Note: the PDK is modified. The flow below ran on IHP SG13G2 with a modified .lib file, in which the cells' delays, pin capacitances and power were randomly rescaled. The results are therefore not those of the original IHP SG13G2. The other PDK files (.lef, .gds, wire RC) are unchanged.

**config.mk**
```make
export PLATFORM = ihp-sg13g2
export DESIGN_NAME = spi_slave_rx
export DESIGN_NICKNAME = d
export VERILOG_FILES = /design/src/rtl/spi_pkg.sv /design/src/rtl/spi_sync.sv /design/src/rtl/spi_slave_rx.sv
export SDC_FILE = /design/constraint.sdc
export NUM_CORES = 1
export LEC_CHECK = 0
export ABC_AREA = 1
export CORE_MARGIN = 17
export CORE_UTILIZATION = 30
export CTS_BUF_LIST = sg13g2_buf_16
export CTS_CLUSTER_SIZE = 4
export DETAILED_ROUTE_END_ITERATION = 10
export DONT_BUFFER_PORTS = 1
export LIB_FILES = /design/modified/sg13g2_stdcell_typ_1p20V_25C.lib
export SYNTH_ARGS = -nofsm -noshare
export SYNTH_HDL_FRONTEND = slang
export SYNTH_SLANG_ARGS = --single-unit
```
**constraint.sdc**
```tcl
create_clock -name clk -period 1.4 [get_ports clk]
set_input_delay 0.07 -clock clk [delete_from_list [all_inputs] [get_ports clk]]
set_output_delay 0.07 -clock clk [all_outputs]
set_load 0.1 [all_outputs]
```
**src/rtl/spi_pkg.sv**
```systemverilog
// Shared types and constants for the SPI slave receiver.
// Define SPI_RX_SYNC_EN when the SPI master runs asynchronously to clk.
package spi_pkg;

    localparam int DATA_W_DEF = 16;

`ifdef SPI_RX_SYNC_EN
    localparam int SYNC_DEPTH = 2;
`else
    localparam int SYNC_DEPTH = 1;
`endif

    typedef enum logic [1:0] {
        IDLE  = 2'd0,
        SHIFT = 2'd1,
        HOLD  = 2'd2
    } spi_state_e;

endpackage

```
**src/rtl/spi_sync.sv**
```systemverilog
// Single-bit conditioning register chain; depth follows SPI_RX_SYNC_EN via spi_pkg.
module spi_sync
    import spi_pkg::*;
#(
    parameter int DEPTH = SYNC_DEPTH
) (
    input  logic clk,
    input  logic reset,
    input  logic d,
    output logic q
);

    logic [DEPTH-1:0] chain;

    generate
        if (DEPTH == 1) begin : g_single
            always_ff @(posedge clk) begin
                if (reset) chain <= '0;
                else       chain <= d;
            end
        end else begin : g_multi
            always_ff @(posedge clk) begin
                if (reset) chain <= '0;
                else       chain <= {chain[DEPTH-2:0], d};
            end
        end
    endgenerate

    assign q = chain[DEPTH-1];

endmodule

```
**src/rtl/spi_slave_rx.sv**
```systemverilog
// SPI slave receiver (mode 0 sampling, MSB first) with a valid/ready word output.
// Build with SPI_RX_SYNC_EN for a 2-flop synchronizer on each SPI input.
module spi_slave_rx
    import spi_pkg::*;
#(
    parameter int DATA_W = DATA_W_DEF
) (
    input  logic              clk,
    input  logic              reset,
    input  logic              spi_cs_L,
    input  logic              spi_sclk,
    input  logic              spi_data,
    output logic [DATA_W-1:0] rx_data,
    output logic              rx_valid,
    input  logic              rx_ready,
    output logic              frame_err,
    output logic              overrun,
    input  logic              ovr_clr,
    output logic [4:0]        bit_count
);

    localparam logic [1:0] ST_IDLE  = IDLE;
    localparam logic [1:0] ST_SHIFT = SHIFT;
    localparam logic [1:0] ST_HOLD  = HOLD;
    localparam logic [4:0] LAST_BIT = 5'(DATA_W - 1);

    logic              cs_s;
    logic              sclk_s;
    logic              data_s;
    logic              sclk_prev;
    logic              sclk_rise;
    logic              armed;
    logic              hold_err_seen;
    logic [1:0]        state;
    logic [DATA_W-1:0] shreg;
    logic              word_done;
    logic [DATA_W-1:0] new_word;

    spi_sync u_sync_cs   (.clk(clk), .reset(reset), .d(spi_cs_L), .q(cs_s));
    spi_sync u_sync_sclk (.clk(clk), .reset(reset), .d(spi_sclk), .q(sclk_s));
    spi_sync u_sync_data (.clk(clk), .reset(reset), .d(spi_data), .q(data_s));

    assign sclk_rise = sclk_s & ~sclk_prev;
    assign word_done = (state == ST_SHIFT) && !cs_s && sclk_rise && (bit_count == LAST_BIT);
    assign new_word  = {shreg[DATA_W-2:0], data_s};

    // armed only sets once cs is seen high, so a reset inside a frame waits for a fresh cs fall
    always_ff @(posedge clk) begin
        if (reset) begin
            state         <= ST_IDLE;
            shreg         <= '0;
            bit_count     <= '0;
            sclk_prev     <= 1'b1;
            armed         <= 1'b0;
            hold_err_seen <= 1'b0;
            frame_err     <= 1'b0;
        end else begin
            sclk_prev <= sclk_s;
            frame_err <= 1'b0;
            if (cs_s) armed <= 1'b1;
            case (state)
                ST_IDLE: begin
                    if (!cs_s && armed) begin
                        state         <= ST_SHIFT;
                        bit_count     <= '0;
                        shreg         <= '0;
                        hold_err_seen <= 1'b0;
                    end
                end
                ST_SHIFT: begin
                    if (cs_s) begin
                        state     <= ST_IDLE;
                        frame_err <= (bit_count != 5'd0);
                    end else if (sclk_rise) begin
                        shreg     <= new_word;
                        bit_count <= bit_count + 5'd1;
                        if (bit_count == LAST_BIT) state <= ST_HOLD;
                    end
                end
                ST_HOLD: begin
                    if (cs_s) begin
                        state <= ST_IDLE;
                    end else if (sclk_rise && !hold_err_seen) begin
                        frame_err     <= 1'b1;
                        hold_err_seen <= 1'b1;
                    end
                end
                default: state <= ST_IDLE;
            endcase
        end
    end

    // A completing word may replace a word that is being handed off on the same cycle
    always_ff @(posedge clk) begin
        if (reset) begin
            rx_data  <= '0;
            rx_valid <= 1'b0;
            overrun  <= 1'b0;
        end else begin
            if (word_done && (!rx_valid || rx_ready)) begin
                rx_data  <= new_word;
                rx_valid <= 1'b1;
            end else if (rx_valid && rx_ready) begin
                rx_valid <= 1'b0;
            end
            overrun <= (overrun & ~ovr_clr) | (word_done & rx_valid & ~rx_ready);
        end
    end

endmodule

```
**ihp-sg13g2_excerpts/config.mk**
```make
# From ihp-sg13g2/config.mk (excerpt)
# The design's config.mk overrides what is set with ?=.
export DONT_USE_CELLS += \
sg13g2_lgcp_1 \
sg13g2_sighold \
sg13g2_slgcp_1 \
sg13g2_dfrbp_2
export MIN_ROUTING_LAYER    ?= Metal2
export MAX_ROUTING_LAYER    ?= Metal5
```
**ihp-sg13g2_excerpts/tech.lef**
```lef
# From ihp-sg13g2/lef/sg13g2_tech.lef (excerpt)
LAYER Metal1
  TYPE ROUTING ;
  DIRECTION HORIZONTAL ;
  PITCH 0.42 ;
  WIDTH 0.16 ;
END Metal1
LAYER Metal2
  TYPE ROUTING ;
  DIRECTION VERTICAL ;
  PITCH 0.48 ;
  WIDTH 0.20 ;
END Metal2
LAYER Metal3
  TYPE ROUTING ;
  DIRECTION HORIZONTAL ;
  PITCH 0.42 ;
  WIDTH 0.20 ;
END Metal3
LAYER Metal4
  TYPE ROUTING ;
  DIRECTION VERTICAL ;
  PITCH 0.48 ;
  WIDTH 0.20 ;
END Metal4
LAYER Metal5
  TYPE ROUTING ;
  DIRECTION HORIZONTAL ;
  PITCH 0.42 ;
  WIDTH 0.20 ;
END Metal5
# From ihp-sg13g2/lef/sg13g2_stdcell.lef (excerpt)
SITE CoreSite
  CLASS CORE ;
  SIZE 0.48 BY 3.78 ;
END CoreSite
```
**ihp-sg13g2_excerpts/setRC.tcl**
```tcl
# From ihp-sg13g2/setRC.tcl (excerpt)
# kohm/um and pF/um, for estimates until the routed wires are extracted.
set_layer_rc -layer Metal2 -resistance 2.53519E-03 -capacitance 1.69121E-04
set_layer_rc -layer Metal3 -resistance 1.54329E-03 -capacitance 1.82832E-04
set_layer_rc -layer Metal4 -resistance 6.31424E-04 -capacitance 1.66454E-04
set_layer_rc -layer Metal5 -resistance 6.84051E-04 -capacitance 8.57431E-05
set_wire_rc -signal -resistance 2.07259E-03 -capacitance 1.73072E-04
set_wire_rc -clock -resistance 2.48603E-03 -capacitance 1.44812E-04
```
**ihp-sg13g2_excerpts/modified/cells.lib**
```liberty
/* Modified .lib (not the original IHP SG13G2 values) */
/* Excerpt of the modified library that the flow read. It holds, for a selection of cell families,
   the type with the most instances after synthesis of run 1. It also covers part of the worst setup
   path after layout of run 1. Some of that path's arcs have their delay table, with only the index
   points near the path's slews and loads. Where several tables fit an arc's edges, the slowest sets
   its delay; tables that set no delay on this path are left out. Further tables are examples, with
   their first few index points only. Everything else is left out. */
/* /design/modified/sg13g2_stdcell_typ_1p20V_25C.lib (modified) */
library (sg13g2_stdcell_typ_1p20V_25C) {
  delay_model : table_lookup;
  capacitive_load_unit (1,pf);
  leakage_power_unit : "1pW";
  time_unit : "1ns";
  voltage_unit : "1V";
  nom_voltage : 1.2;
  power_lut_template (POWER_7x7ds1) {
    variable_1 : input_transition_time;
    variable_2 : total_output_net_capacitance;
  }
  lu_table_template (TIMING_DELAY_7x7ds1) {
    variable_1 : input_net_transition;
    variable_2 : total_output_net_capacitance;
  }
  power_lut_template (passive_POWER_7x1ds1) {
    variable_1 : input_transition_time;
  }
  cell (sg13g2_a22oi_1) {
    area : 10.8486;
    cell_leakage_power : 65.2665;
    pin (Y) {
      direction : "output";
      function : "!((A1*A2)+(B1*B2))";
      max_capacitance : 0.3;
      timing () {
        related_pin : "A2";
        timing_sense : negative_unate;
        timing_type : combinational;
        when : "(A1 * B1)";
        cell_fall (TIMING_DELAY_7x7ds1) {
          index_1 ("0.0186, 0.0966, 0.174");
          index_2 ("0.001, 0.0234, 0.039");
          values ( \
            "0.0522529, 0.15482, 0.22416", \
            "0.0848568, 0.195139, 0.264913", \
            "0.107038, 0.230412, 0.302738" \
          );
        }
      }
      internal_power () {
        related_pin : "B2";
        rise_power (POWER_7x7ds1) {
          index_1 ("0.0186, 0.0966, 0.174");
          index_2 ("0.001, 0.0234");
          values ( \
            "0.00290148, 0.00317546", \
            "0.00260456, 0.00292192", \
            "0.00266332, 0.00290016" \
          );
        }
      }
    }
    pin (A1) {
      direction : "input";
      capacitance : 0.00307257;
    }
    pin (A2) {
      direction : "input";
      capacitance : 0.00306473;
    }
    pin (B1) {
      direction : "input";
      capacitance : 0.00300749;
    }
    pin (B2) {
      direction : "input";
      capacitance : 0.00298524;
    }
  }
  cell (sg13g2_buf_1) {
    area : 7.2576;
    cell_leakage_power : 77.2219;
    pin (X) {
      direction : "output";
      function : "A";
      max_capacitance : 0.3;
      timing () {
        related_pin : "A";
        timing_sense : positive_unate;
        timing_type : combinational;
        cell_rise (TIMING_DELAY_7x7ds1) {
          index_1 ("0.0186, 0.0966, 0.174");
          index_2 ("0.0234, 0.039, 0.0648, 0.108");
          values ( \
            "0.108396, 0.149358, 0.21697, 0.329911", \
            "0.140274, 0.181302, 0.248809, 0.361923", \
            "0.160532, 0.201482, 0.269102, 0.382065" \
          );
        }
      }
    }
    pin (A) {
      direction : "input";
      capacitance : 0.00235393;
    }
  }
  cell (sg13g2_dfrbpq_1) {
    area : 48.9888;
    cell_leakage_power : 393.097;
    pin (Q) {
      direction : "output";
      function : "IQ";
      max_capacitance : 0.3;
      timing () {
        related_pin : "CLK";
        timing_sense : non_unate;
        timing_type : rising_edge;
        cell_rise (TIMING_DELAY_7x7ds1) {
          index_1 ("0.0186, 0.0966");
          index_2 ("0.001, 0.0234, 0.039");
          values ( \
            "0.162564, 0.230418, 0.275467", \
            "0.201638, 0.27009, 0.315259" \
          );
        }
      }
    }
    pin (CLK) {
      direction : "input";
      capacitance : 0.00310204;
      internal_power () {
        rise_power (passive_POWER_7x1ds1) {
          index_1 ("0.0186, 0.0966, 0.174");
          values ( \
            "0.00662808, 0.0063963, 0.00641214" \
          );
        }
      }
    }
    pin (D) {
      direction : "input";
      capacitance : 0.00158997;
    }
    pin (RESET_B) {
      direction : "input";
      capacitance : 0.00569706;
    }
    ff (IQ,IQN) {
      clear : "RESET_B'";
      clocked_on : "CLK";
      next_state : "D";
    }
  }
  cell (sg13g2_inv_1) {
    area : 5.4432;
    cell_leakage_power : 55.4428;
    pin (Y) {
      direction : "output";
      function : "!(A)";
      max_capacitance : 0.3;
      timing () {
        related_pin : "A";
        timing_sense : negative_unate;
        timing_type : combinational;
        cell_fall (TIMING_DELAY_7x7ds1) {
          index_1 ("0.0186, 0.0966, 0.174");
          index_2 ("0.001, 0.0234, 0.039");
          values ( \
            "0.0206792, 0.0750341, 0.110872", \
            "0.0412716, 0.122564, 0.161701", \
            "0.0524231, 0.157971, 0.204019" \
          );
        }
      }
    }
    pin (A) {
      direction : "input";
      capacitance : 0.00335492;
    }
  }
  cell (sg13g2_nand2_2) {
    area : 10.8864;
    cell_leakage_power : 91.5391;
    pin (Y) {
      direction : "output";
      function : "!(A*B)";
      max_capacitance : 0.6;
      timing () {
        related_pin : "A";
        timing_sense : negative_unate;
        timing_type : combinational;
        cell_rise (TIMING_DELAY_7x7ds1) {
          index_1 ("0.0186, 0.0966, 0.174");
          index_2 ("0.001, 0.0468");
          values ( \
            "0.0320983, 0.136108", \
            "0.0611859, 0.203083", \
            "0.0752404, 0.255852" \
          );
        }
      }
    }
    pin (A) {
      direction : "input";
      capacitance : 0.00687769;
    }
    pin (B) {
      direction : "input";
      capacitance : 0.00702715;
    }
  }
  cell (sg13g2_nor2_1) {
    area : 7.2576;
    cell_leakage_power : 52.2418;
    pin (Y) {
      direction : "output";
      function : "!(A+B)";
      max_capacitance : 0.3;
      internal_power () {
        related_pin : "B";
        rise_power (POWER_7x7ds1) {
          index_1 ("0.0186, 0.0966");
          index_2 ("0.001, 0.0234, 0.039");
          values ( \
            "0.00186792, 0.00221729, 0.00221939", \
            "0.00179816, 0.00200548, 0.00203518" \
          );
        }
      }
    }
    pin (A) {
      direction : "input";
      capacitance : 0.00285824;
    }
    pin (B) {
      direction : "input";
      capacitance : 0.00274392;
    }
  }
  cell (sg13g2_nor2_2) {
    area : 10.8864;
    pin (Y) {
      direction : "output";
      function : "!(A+B)";
      max_capacitance : 0.3;
      timing () {
        related_pin : "B";
        timing_sense : negative_unate;
        timing_type : combinational;
        cell_rise (TIMING_DELAY_7x7ds1) {
          index_1 ("0.0186, 0.0966, 0.174");
          index_2 ("0.001, 0.0234");
          values ( \
            "0.0291972, 0.0933582", \
            "0.0484898, 0.125247", \
            "0.0584172, 0.151916" \
          );
        }
      }
    }
    pin (A) {
      direction : "input";
      capacitance : 0.00545512;
    }
    pin (B) {
      direction : "input";
      capacitance : 0.00526806;
    }
  }
  cell (sg13g2_tiehi) {
    area : 7.2576;
    cell_leakage_power : 49.9368;
    pin (L_HI) {
      direction : "output";
      function : "1";
    }
  }
}
```
(results with the modified .lib)
# The excerpt's cells in the synthesized netlist of run 1
[synth_cell_usage]
columns = ["cell", "n", "area_um2"]
rows = [
  ["nor2_1", 55, 399.2],
  ["dfrbpq_1", 47, 2302.5],
  ["inv_1", 22, 119.8],
  ["a22oi_1", 15, 162.7],
  ["buf_1", 11, 79.8],
  ["nand2_2", 1, 10.9],
  ["nor2_2", 1, 10.9],
  ["tiehi", 1, 7.3],
  ["types not in the excerpt (11)", 70, 787.4],
  ["all cells", 223, 3880.4],
]

# Slew, load and delay along the final worst setup path of run 1
# Loads are pin plus wire capacitance. Wire resistance can move a delay away from a plain table lookup.
[layout_launch]
path_kind = "reg-to-reg"
launch_clk_at_ns = 0.1508
[layout_path_arcs]
columns = ["cell", "pins", "edge_in_out", "input_wire_delay_ns", "in_slew_ns", "output_load_pF", "cell_delay_ns"]
rows = [
  ["dfrbpq_1", "CLK to Q", "rise to rise", 0.0000, 0.0224, 0.0161, 0.2101],
  ["inv_1", "A to Y", "rise to fall", 0.0002, 0.0763, 0.0092, 0.0631],
  ["nor3_2", "C to Y", "fall to rise", 0.0001, 0.0459, 0.0079, 0.0808],
  ["inv_1", "A to Y", "rise to fall", 0.0001, 0.0838, 0.0107, 0.0710],
  ["nor2_2", "B to Y", "fall to rise", 0.0001, 0.0522, 0.0171, 0.0876],
  ["buf_1", "A to X", "rise to rise", 0.0001, 0.0842, 0.0441, 0.1888],
  ["buf_1", "A to X", "rise to rise", 0.0007, 0.1734, 0.0373, 0.1965],
  ["a22oi_1", "A2 to Y", "rise to fall", 0.0002, 0.1484, 0.0063, 0.1279],
  ["nor2_1", "B to Y", "fall to rise", 0.0001, 0.0900, 0.0044, 0.0733],
]
[layout_path_end]
arrival_time_ns = 1.2513
required_time_ns = 1.4200
setup_slack_ns = 0.1687

(results with the modified .lib)
==> results by group, run 1 <==
Cells and area
  – Ant. Diodes: 0
  – Layout cell share with drive strength beyond 1: 0.0985
  – Area growth syn-to-layout: 28.6%
  – Final core utilization: 0.402
  – Fill cell count: 786
  – Final #Nets: 327
  – Post-layout instance area: 4990 µm²

CTS
  – Sink Count: 47
  – Longest Clk Path Bufs: 2
  – Clock tree from TritonCTS: built
  – CTS buffer count: 9
  – CTS root buf: buf_16
  – H-tree Lvls: 3
  – Skew-Pair Late Insertion Delay: 0.15 ns
  – Clock transition at path regs: 0.02 ns

Floorplan
  – Row cnt: 29
  – IO Count: 31
  – Die Height: 148 µm
  – Initial core utilization: 0.313
  – Die area: 21800 µm²
  – Core ar.: 12400 µm²
  – N_taps: 0
  – Die Wd: 148 µm

Pwr
  – Gate power share: 0.043
  – Worst VDD drop: 8480 µV
  – Pleak: 0.405 µW
  – Switching fraction of total power: 0.204
  – Power Dens Cells: 525 nW/µm²
  – Share of power burned in registers: 0.423
  – Internal power: 2080 µW
  – P_sw: 535 µW
  – Clk network pwr share: 0.534

Route
  – Routed len/inst: 21.3 µm
  – Total number of vias: 1787
  – Routed wire length: 6.93 mm
  – Routed Antenna Nets: 0
  – DR iter-0 viols: 115
  – DR pass1 iterations: 4
  – Vias per inst: 5.50
  – DRC: 0

Setup path
  – CP max stage delay: 0.21 ns
  – Setup crit start kind: register
  – CP Capture Type: register
  – CP arrival: 1.25 ns
  – WP buf/inv: 4
  – CP Class: register to register
  – Crit-path cells: inv_1, nor3_2, inv_1, nor2_2, buf_1, buf_1, a22oi_1, nor2_1
  – CP Max Fanout: 8
  – Worst EP required: 1.42 ns
  – Cell family with most CP delay: buffers and inverters
  – Slowest-stage cell, CP: dfrbpq_1

Timing
  – Period utilisation layout: 0.879
  – Max Clock Skew: 0.00495 ns
  – Period minus WS final: 1.23 ns
  – RSZ-0062 raised after global routing: false
  – Least-Margin Pin Slew: 0.449 ns
  – Final Hold Fails: 0
  – Max-fanout violation count: 0
  – Fmax: 812 MHz
  – Setup TNS: 0 ns
  – Slew headroom: 0.821
  – Final Setup Violations: 0
  – Max-slew violations: 0

GRT
  – Overall Global Routing Usage: 0.0448
  – Total gr overflow: 0
  – Largest net degree at the start of global routing: 34
  – Global-route wire length before repair: 11.1 mm
  – Initial antenna violation count: 0
  – Vias in the first global route: 1796

Synth
  – Sequential area share after synthesis: 0.593
  – Post-Synthesis Cells: 223
  – Largest family of logic cells by synthesized area: simple AND/OR/NAND/NOR gates
  – Post-synthesis compound-gate area fraction: 0.0723
  – Mapped Area: 3880 µm²
  – Mux share of post-synthesis cell area: 0
  – Warnings, synthesis: 1
  – Yosys cell types: 19
  – Post-synthesis simple-gate area fraction: 0.270
  – Seq cells post-synth: 47
  – XOR/XNOR Fraction of Synth Area: 0
  – Syn avg cell area: 17.4 µm²

Run
  – Max-cap viol count: 0

Placement
  – HPWL after detailed placement: 4.94 mm
  – Post-placement cell area: 4400 µm²
  – IO buf count: 0
  – RD Place Congestion: 0.461

Hold path
  – Worst Hold Class: input pin to register

Outcome
  – Status: finished clean
## cell type report
cell class	instances	area [µm²]	area share
clock inverters	7	38.1	0.00764
inverters	24	138	0.0276
repair buffers	52	425	0.0851
tie cells	47	341	0.0684
flip-flops and latches	47	2310	0.463
multi-input cells	139	1330	0.267
clock buffers	9	408	0.0818
## worst reg2reg max path, stage by stage (launching register included)
cell and delay, ns:
dfrbpq_1 0.21, inv_1 0.06, nor3_2 0.08, inv_1 0.07
nor2_2 0.09, buf_1 0.19, buf_1 0.20, a22oi_1 0.13
nor2_1 0.07
## cell usage after synthesis
cell type,count,share of area
nand3_1,1,0.0023
inv_1,22,0.031
nand2_2,1,0.0028
nor3_1,17,0.040
nor2b_1,5,0.012
nor2_1,55,0.10
nor2_2,1,0.0028
nor4_1,16,0.045
tiehi,1,0.0019
dfrbpq_1,47,0.59
inv_2,1,0.0019
buf_1,11,0.021
inv_4,1,0.0028
nand4_1,1,0.0028
nor3_2,13,0.055
nor4_2,1,0.0056
buf_8,1,0.0061
a21oi_1,13,0.030
a22oi_1,15,0.042
## repair_timing
action | 4_1_cts | 5_1_grt
setup buffers | 0 | 1
setup endpoints to repair | 0 | 8
hold endpoints to repair | 33 | 1
gates resized for setup | 0 | 0
hold buffers | 4 | 1
## layer usage
| metal | track usage | wire length (µm) | vias up |
|---|---|---|---|
| Metal5 | 0 | 6 | - |
| Metal4 | 0 | 89 | 3 |
| Metal3 | 0.0678 | 2980 | 31 |
| Metal2 | 0.117 | 3850 | 802 |
| Metal1 | - | - | 951 |
## state kept, by name (all words and copies together), names as in the netlist
signal / cells
overrun: 1
state: 2
u_sync_data.q: 1
u_sync_cs.q: 1
rx_data: 16
u_sync_sclk.q: 1
sclk_prev: 1
armed: 1
hold_err_seen: 1
bit_count: 5
frame_err: 1
rx_valid: 1
shreg: 15
## cell families (layout without fill, tap and decap cells)
logic type | Yosys count | in the layout
AO/OA/AOI/OAI | 28 | 28
other | 1 | 47
buffers and inverters | 36 | 92
flip-flops | 47 | 47
AND/OR/NAND/NOR | 111 | 111
## path summary, 6_finish.rpt
check	slack, ns	from	endpoint	cells past startpoint
setup / recovery	0.17	state[0]	shreg[7]	8
hold / removal	0.03	reset	sclk_prev	2
setup reg to reg	0.17	state[0]	shreg[7]	8
hold reg to reg	0.30	rx_data[0]	rx_data[0]	2
## cell usage in the layout (no fill, tap or decap), drive strengths merged, types with 5 or more instances in the layout
cell type    count
buf             56
a21oi           13
nor3            30
dlygate4sd3      5
nor2            56
a22oi           15
nor4            17
inv             31
dfrbpq          47
nor2b            5
tiehi           47
## per-stage QoR
step	instances	hold slack (ns)	power [µW]	worst slack [ns]
6_report	325	0.0251	2620	0.169
5_1_grt	325	0.0205	2720	0.0443
4_1_cts	316	0.000667	2630	0.116
3_5_place_dp	296	0.147	1200	0.145
3_3_place_gp	296	0.143	1200	0.153
2_1_floorplan	269	0.159	1190	0.0581
## power groups by stage
stage | Sequential [µW] | Clock [µW] | Combinational [µW]
3_5_place_dp | 1120 | 0 | 81.7
5_1_grt | 1110 | 1490 | 127
6_report | 1110 | 1400 | 112
4_1_cts | 1110 | 1420 | 102
3_3_place_gp | 1120 | 0 | 80.7
2_1_floorplan | 1130 | 0 | 63.4
Note: power is estimated with default switching activity, not from simulation.
==> run 2: changes to the inputs <==
--- a/config.mk
+++ b/config.mk
@@ -13,6 +13,7 @@
 export DETAILED_ROUTE_END_ITERATION = 10
 export DONT_BUFFER_PORTS = 1
 export LIB_FILES = /design/modified/sg13g2_stdcell_typ_1p20V_25C.lib
+export MAX_ROUTING_LAYER = Metal4
 export SYNTH_ARGS = -nofsm -noshare
 export SYNTH_HDL_FRONTEND = slang
 export SYNTH_SLANG_ARGS = --single-unit
(results with the modified .lib)
==> results by group, run 2 (synthesis results as in run 1) <==
Timing
  – Period minus WS final: 1.23 ns
  – Fmax: 812 MHz
  – Max-slew violations: 0
  – Max-fanout violation count: 0
  – Slew headroom: 0.821
  – Final Hold Fails: 0
  – RSZ-0062 raised after global routing: false
  – Period utilisation layout: 0.880
  – Max Clock Skew: 0.00494 ns
  – Final Setup Violations: 0
  – Setup TNS: 0 ns
  – Least-Margin Pin Slew: 0.449 ns

Setup path
  – Slowest-stage cell, CP: dfrbpq_1
  – CP Capture Type: register
  – Crit-path cells: inv_1, nor3_2, inv_1, nor2_2, buf_1, buf_1, a22oi_1, nor2_1
  – Setup crit start kind: register
  – CP Max Fanout: 8
  – CP max stage delay: 0.21 ns
  – Worst EP required: 1.42 ns
  – Cell family with most CP delay: buffers and inverters
  – WP buf/inv: 4
  – CP arrival: 1.25 ns
  – CP Class: register to register

Route
  – Routed wire length: 6.93 mm
  – Routed Antenna Nets: 0
  – DR iter-0 viols: 99
  – Vias per inst: 5.52
  – Routed len/inst: 21.3 µm
  – Total number of vias: 1795
  – DR pass1 iterations: 4
  – DRC: 0

GRT
  – Vias in the first global route: 1809
  – Global-route wire length before repair: 11.1 mm
  – Initial antenna violation count: 0
  – Largest net degree at the start of global routing: 34
  – Overall Global Routing Usage: 0.0622
  – Total gr overflow: 0

Cells and area
  – Area growth syn-to-layout: 28.6%
  – Final #Nets: 327
  – Max FFs per register: 16
  – Fill cell count: 786
  – Biggest regs: rx_data x16, shreg x15, bit_count x5
  – Most flop-heavy register: rx_data
  – Commonest cells after routing, fill and taps aside: nor2_1, tiehi, buf_1, dfrbpq_1, inv_1
  – Post-route insts no fill: 325
  – Commonest non-fill, non-tap cell in the layout: nor2_1
  – Layout cell share with drive strength beyond 1: 0.0985
  – Ant. Diodes: 0

Placement
  – IO buf count: 0
  – RD Place Congestion: 0.567
  – Dpl cells: 296
  – HPWL after detailed placement: 4.94 mm

Pwr
  – P_sw: 536 µW
  – Pleak: 0.405 µW
  – Share of power burned in registers: 0.423
  – Power Dens Cells: 525 nW/µm²
  – Clk network pwr share: 0.534
  – Worst VDD drop: 8480 µV
  – Internal power: 2080 µW
  – Gate power share: 0.043
  – Switching fraction of total power: 0.205

Outcome
  – Status: finished clean

Floorplan
  – Die Height: 148 µm
  – Die Wd: 148 µm
  – Core ar.: 12400 µm²
  – Initial core utilization: 0.313
  – Row cnt: 29
  – Die area: 21800 µm²
  – N_taps: 0
  – IO Count: 31

CTS
  – CTS buffer count: 9
  – H-tree Lvls: 3
  – PostCTS Resize Cnt: 0
  – Sink Count: 47
  – Clock transition at path regs: 0.02 ns
  – Clock tree from TritonCTS: built
  – Longest Clk Path Bufs: 2
  – CTS root buf: buf_16
  – Skew-Pair Late Insertion Delay: 0.15 ns

Hold path
  – Worst Hold Class: input pin to register

Run
  – Max-cap viol count: 0
## run 2: cell counts in the layout (fill, tap and decap cells not counted)
No cell type changed its count.
## run 2: metal layers
layer / vias up / track usage / part of all wire / wire (µm)
Metal1: 952 / - / - / -
Metal2: 808 / 0.117 / 0.55 / 3840
Metal3: 35 / 0.0678 / 0.43 / 3000
Metal4: 0 / 0 / 0.014 / 100
Metal5: - / - / 0 / 0
## run 2: path summary, 6_finish.rpt
check | start | endpoint | slack (ns) | cells after the start
worst max-delay path | state[0] | shreg[7] | 0.17 | 8
worst max register to register | state[0] | shreg[7] | 0.17 | 8
worst min register to register | rx_data[0] | rx_data[0] | 0.30 | 2
worst min-delay path | reset | sclk_prev | 0.03 | 2
## run 2: area by class of cell
| class | count | area (µm²) | area share |
|---|---|---|---|
| Sequential cell | 47 | 2310 | 0.463 |
| Multi-Input combinational cell | 139 | 1330 | 0.267 |
| Timing Repair Buffer | 52 | 425 | 0.0851 |
| Clock buffer | 9 | 408 | 0.0818 |
| Tie cell | 47 | 341 | 0.0684 |
| Inverter | 24 | 138 | 0.0276 |
| Clock inverter | 7 | 38.1 | 0.00764 |
## run 2: what timing repair did
action	4_1_cts	5_1_grt
setup endpoints to repair	0	8
endpoints found under the hold margin	33	1
hold buffers	4	1
setup buffers	0	1
## run 2: stage by stage
stage	total power [µW]	util	hold slack, ns	setup slack (ns)	cell area [µm²]
final	2620	0.402	0.0252	0.168	4990
after global routing	2720	0.402	0.0205	0.0443	4990
after CTS	2630	0.396	0.000667	0.116	4920
after detailed placement	1200	0.355	0.147	0.145	4400
after global placement	1200	0.355	0.143	0.153	4400
after floorplan	1190	-	0.159	0.0581	4220
## run 2: power groups by stage
stage               Combinational (µW)  Clock (µW)  Sequential, µW
floorplan                         63.4           0            1130
global placement                  80.7           0            1120
detailed placement                81.7           0            1120
CTS                                102        1420            1110
global route                       127        1490            1110
finish                             112        1400            1110
==> run 3: changes to the inputs <==
--- a/config.mk
+++ b/config.mk
@@ -12,6 +12,7 @@
 export CTS_CLUSTER_SIZE = 4
 export DETAILED_ROUTE_END_ITERATION = 10
 export DONT_BUFFER_PORTS = 1
+export GPL_TIMING_DRIVEN = 1
 export LIB_FILES = /design/modified/sg13g2_stdcell_typ_1p20V_25C.lib
 export MAX_ROUTING_LAYER = Metal4
 export SYNTH_ARGS = -nofsm -noshare
==> constraint.sdc (replaced) <==
create_clock -name clk -period 1.39 [get_ports clk]
set_input_delay 0.0695 -clock clk [delete_from_list [all_inputs] [get_ports clk]]
set_output_delay 0.0695 -clock clk [all_outputs]
set_load 0.1 [all_outputs]
(results with the modified .lib)
==> results by group, run 3 (synthesis results as in run 1) <==
CTS
  – Sink Count: 47
  – Clock transition at path regs: 0.02 ns
  – Clock tree from TritonCTS: built
  – Longest Clk Path Bufs: 2
  – H-tree Lvls: 3
  – Skew-Pair Late Insertion Delay: 0.15 ns
  – CTS root buf: buf_16
  – CTS buffer count: 9

Pwr
  – Worst VDD drop: 5730 µV
  – Internal power: 2090 µW
  – Switching fraction of total power: 0.199
  – Share of power burned in registers: 0.427
  – Gate power share: 0.036
  – Power Dens Cells: 531 nW/µm²
  – Clk network pwr share: 0.538
  – P_sw: 521 µW
  – Pleak: 0.413 µW

GRT
  – Initial antenna violation count: 0
  – Global-route wire length before repair: 10.4 mm
  – Overall Global Routing Usage: 0.0576
  – Total gr overflow: 0
  – Vias in the first global route: 1757
  – Largest net degree at the start of global routing: 43

Timing
  – Max-slew violations: 0
  – Max Clock Skew: 0.00250 ns
  – Max-fanout violation count: 0
  – Final Setup Violations: 0
  – Least-Margin Pin Slew: 0.449 ns
  – Setup TNS: 0 ns
  – Final setup margin: 0.174 ns
  – Period utilisation layout: 0.875
  – Hold_ws: -0.0132 ns
  – RSZ-0062 raised after global routing: false
  – Slew headroom: 0.821
  – Final Hold Fails: 32
  – Fmax: 822 MHz
  – Period minus WS final: 1.22 ns

Floorplan
  – Die Height: 148 µm
  – Core ar.: 12400 µm²
  – Die Wd: 148 µm
  – Row cnt: 29
  – N_taps: 0
  – Initial core utilization: 0.313
  – Die area: 21800 µm²
  – IO Count: 31

Placement
  – HPWL after detailed placement: 4.80 mm
  – IO buf count: 0
  – RD Place Congestion: 0.571
  – Dpl ws: 0.147 ns

Cells and area
  – Most flop-heavy register: rx_data
  – Biggest regs: rx_data x16, shreg x15, bit_count x5
  – Fill cell count: 782
  – Max FFs per register: 16
  – Final core utilization: 0.396
  – Ant. Diodes: 0
  – Final #Nets: 319
  – Commonest cells after routing, fill and taps aside: nor2_1, tiehi, dfrbpq_1, buf_1, inv_1
  – Commonest non-fill, non-tap cell in the layout: nor2_1
  – Area growth syn-to-layout: 26.8%
  – Layout cell share with drive strength beyond 1: 0.101

Route
  – WL Metal3: 2.65 mm
  – Routed Antenna Nets: 0
  – WL Metal2: 3.62 mm
  – Routed len/inst: 20.2 µm
  – Vias per inst: 5.46
  – DR iter-0 viols: 101
  – DRC: 0
  – Total number of vias: 1730
  – DR pass1 iterations: 4
  – Routed wire length: 6.40 mm
  – Uppermost layer routed: Metal4
  – Routed wl Metal4: 125 µm

Setup path
  – CP Max Fanout: 8
  – Setup crit start kind: register
  – CP Capture Type: register
  – Worst EP required: 1.41 ns
  – CP Class: register to register
  – CP arrival: 1.24 ns

Run
  – Max-cap viol count: 0

Outcome
  – Status: complete, but fails checks
  – Failing checks: hold timing

Hold path
  – Worst Hold Class: input pin to register
==> run 3: changes by cell type in the layout (fill, tap and decap cells not counted) <==
cell / previous run / this run
dlygate4sd3_1: 5 / 4
buf_1: 46 / 39
==> run 3: final timing paths <==
kind              start         end  slack [ns]  depth (start not counted)
max            state[0]  rx_data[0]        0.17                          9
max reg2reg    state[0]  rx_data[0]        0.17                          9
min               reset   shreg[13]       -0.01                          1
min reg2reg  rx_data[2]  rx_data[2]        0.31                          2
==> run 3: area by class of cell <==
class / instances / area (µm²) / share of cell area
repair buffers: 44 / 357 / 0.0726
flip-flops and latches: 47 / 2310 / 0.469
clock inverters: 7 / 38.1 / 0.00774
inverters: 24 / 138 / 0.0280
tie cells: 47 / 341 / 0.0693
clock buffers: 9 / 408 / 0.0829
multi-input cells: 139 / 1330 / 0.270
==> run 3: worst max-delay path: stages, from the launching register on <==
cell	delay, ns
dfrbpq_1	0.21
inv_1	0.06
nor3_2	0.08
inv_1	0.07
nor2_2	0.08
inv_4	0.04
buf_1	0.12
buf_1	0.14
nor4_1	0.19
nor3_1	0.08
==> run 3: repair_timing <==
action	4_1_cts	5_1_grt
setup buffers	0	1
setup endpoints to repair	0	5
endpoints found under the hold margin	7	0
hold buffers	4	0
gates resized for setup	0	0
==> run 3: through the flow <==
stage               area [µm²]  total power, µW  instances
finish                    4920             2610        317
floorplan                 4220             1200        269
detailed placement        4400             1200        296
global route              4920             2710        317
CTS                       4920             2630        316
global placement          4400             1200        296
==> run 3: per-layer routing <==
metal / track usage / vias up
Metal1: - / 934
Metal2: 0.110 / 769
Metal3: 0.0615 / 27
Metal4: 0 / 0
Metal5: - / -
==> run 3: power groups by stage <==
| stage | combinational (µW) | clock [µW] | sequential [µW] |
|---|---|---|---|
| floorplan | 63.8 | 0 | 1140 |
| global placement | 81.2 | 0 | 1120 |
| detailed placement | 81.4 | 0 | 1120 |
| CTS | 90.1 | 1430 | 1120 |
| global route | 106 | 1490 | 1120 |
| finish | 93.4 | 1410 | 1120 |
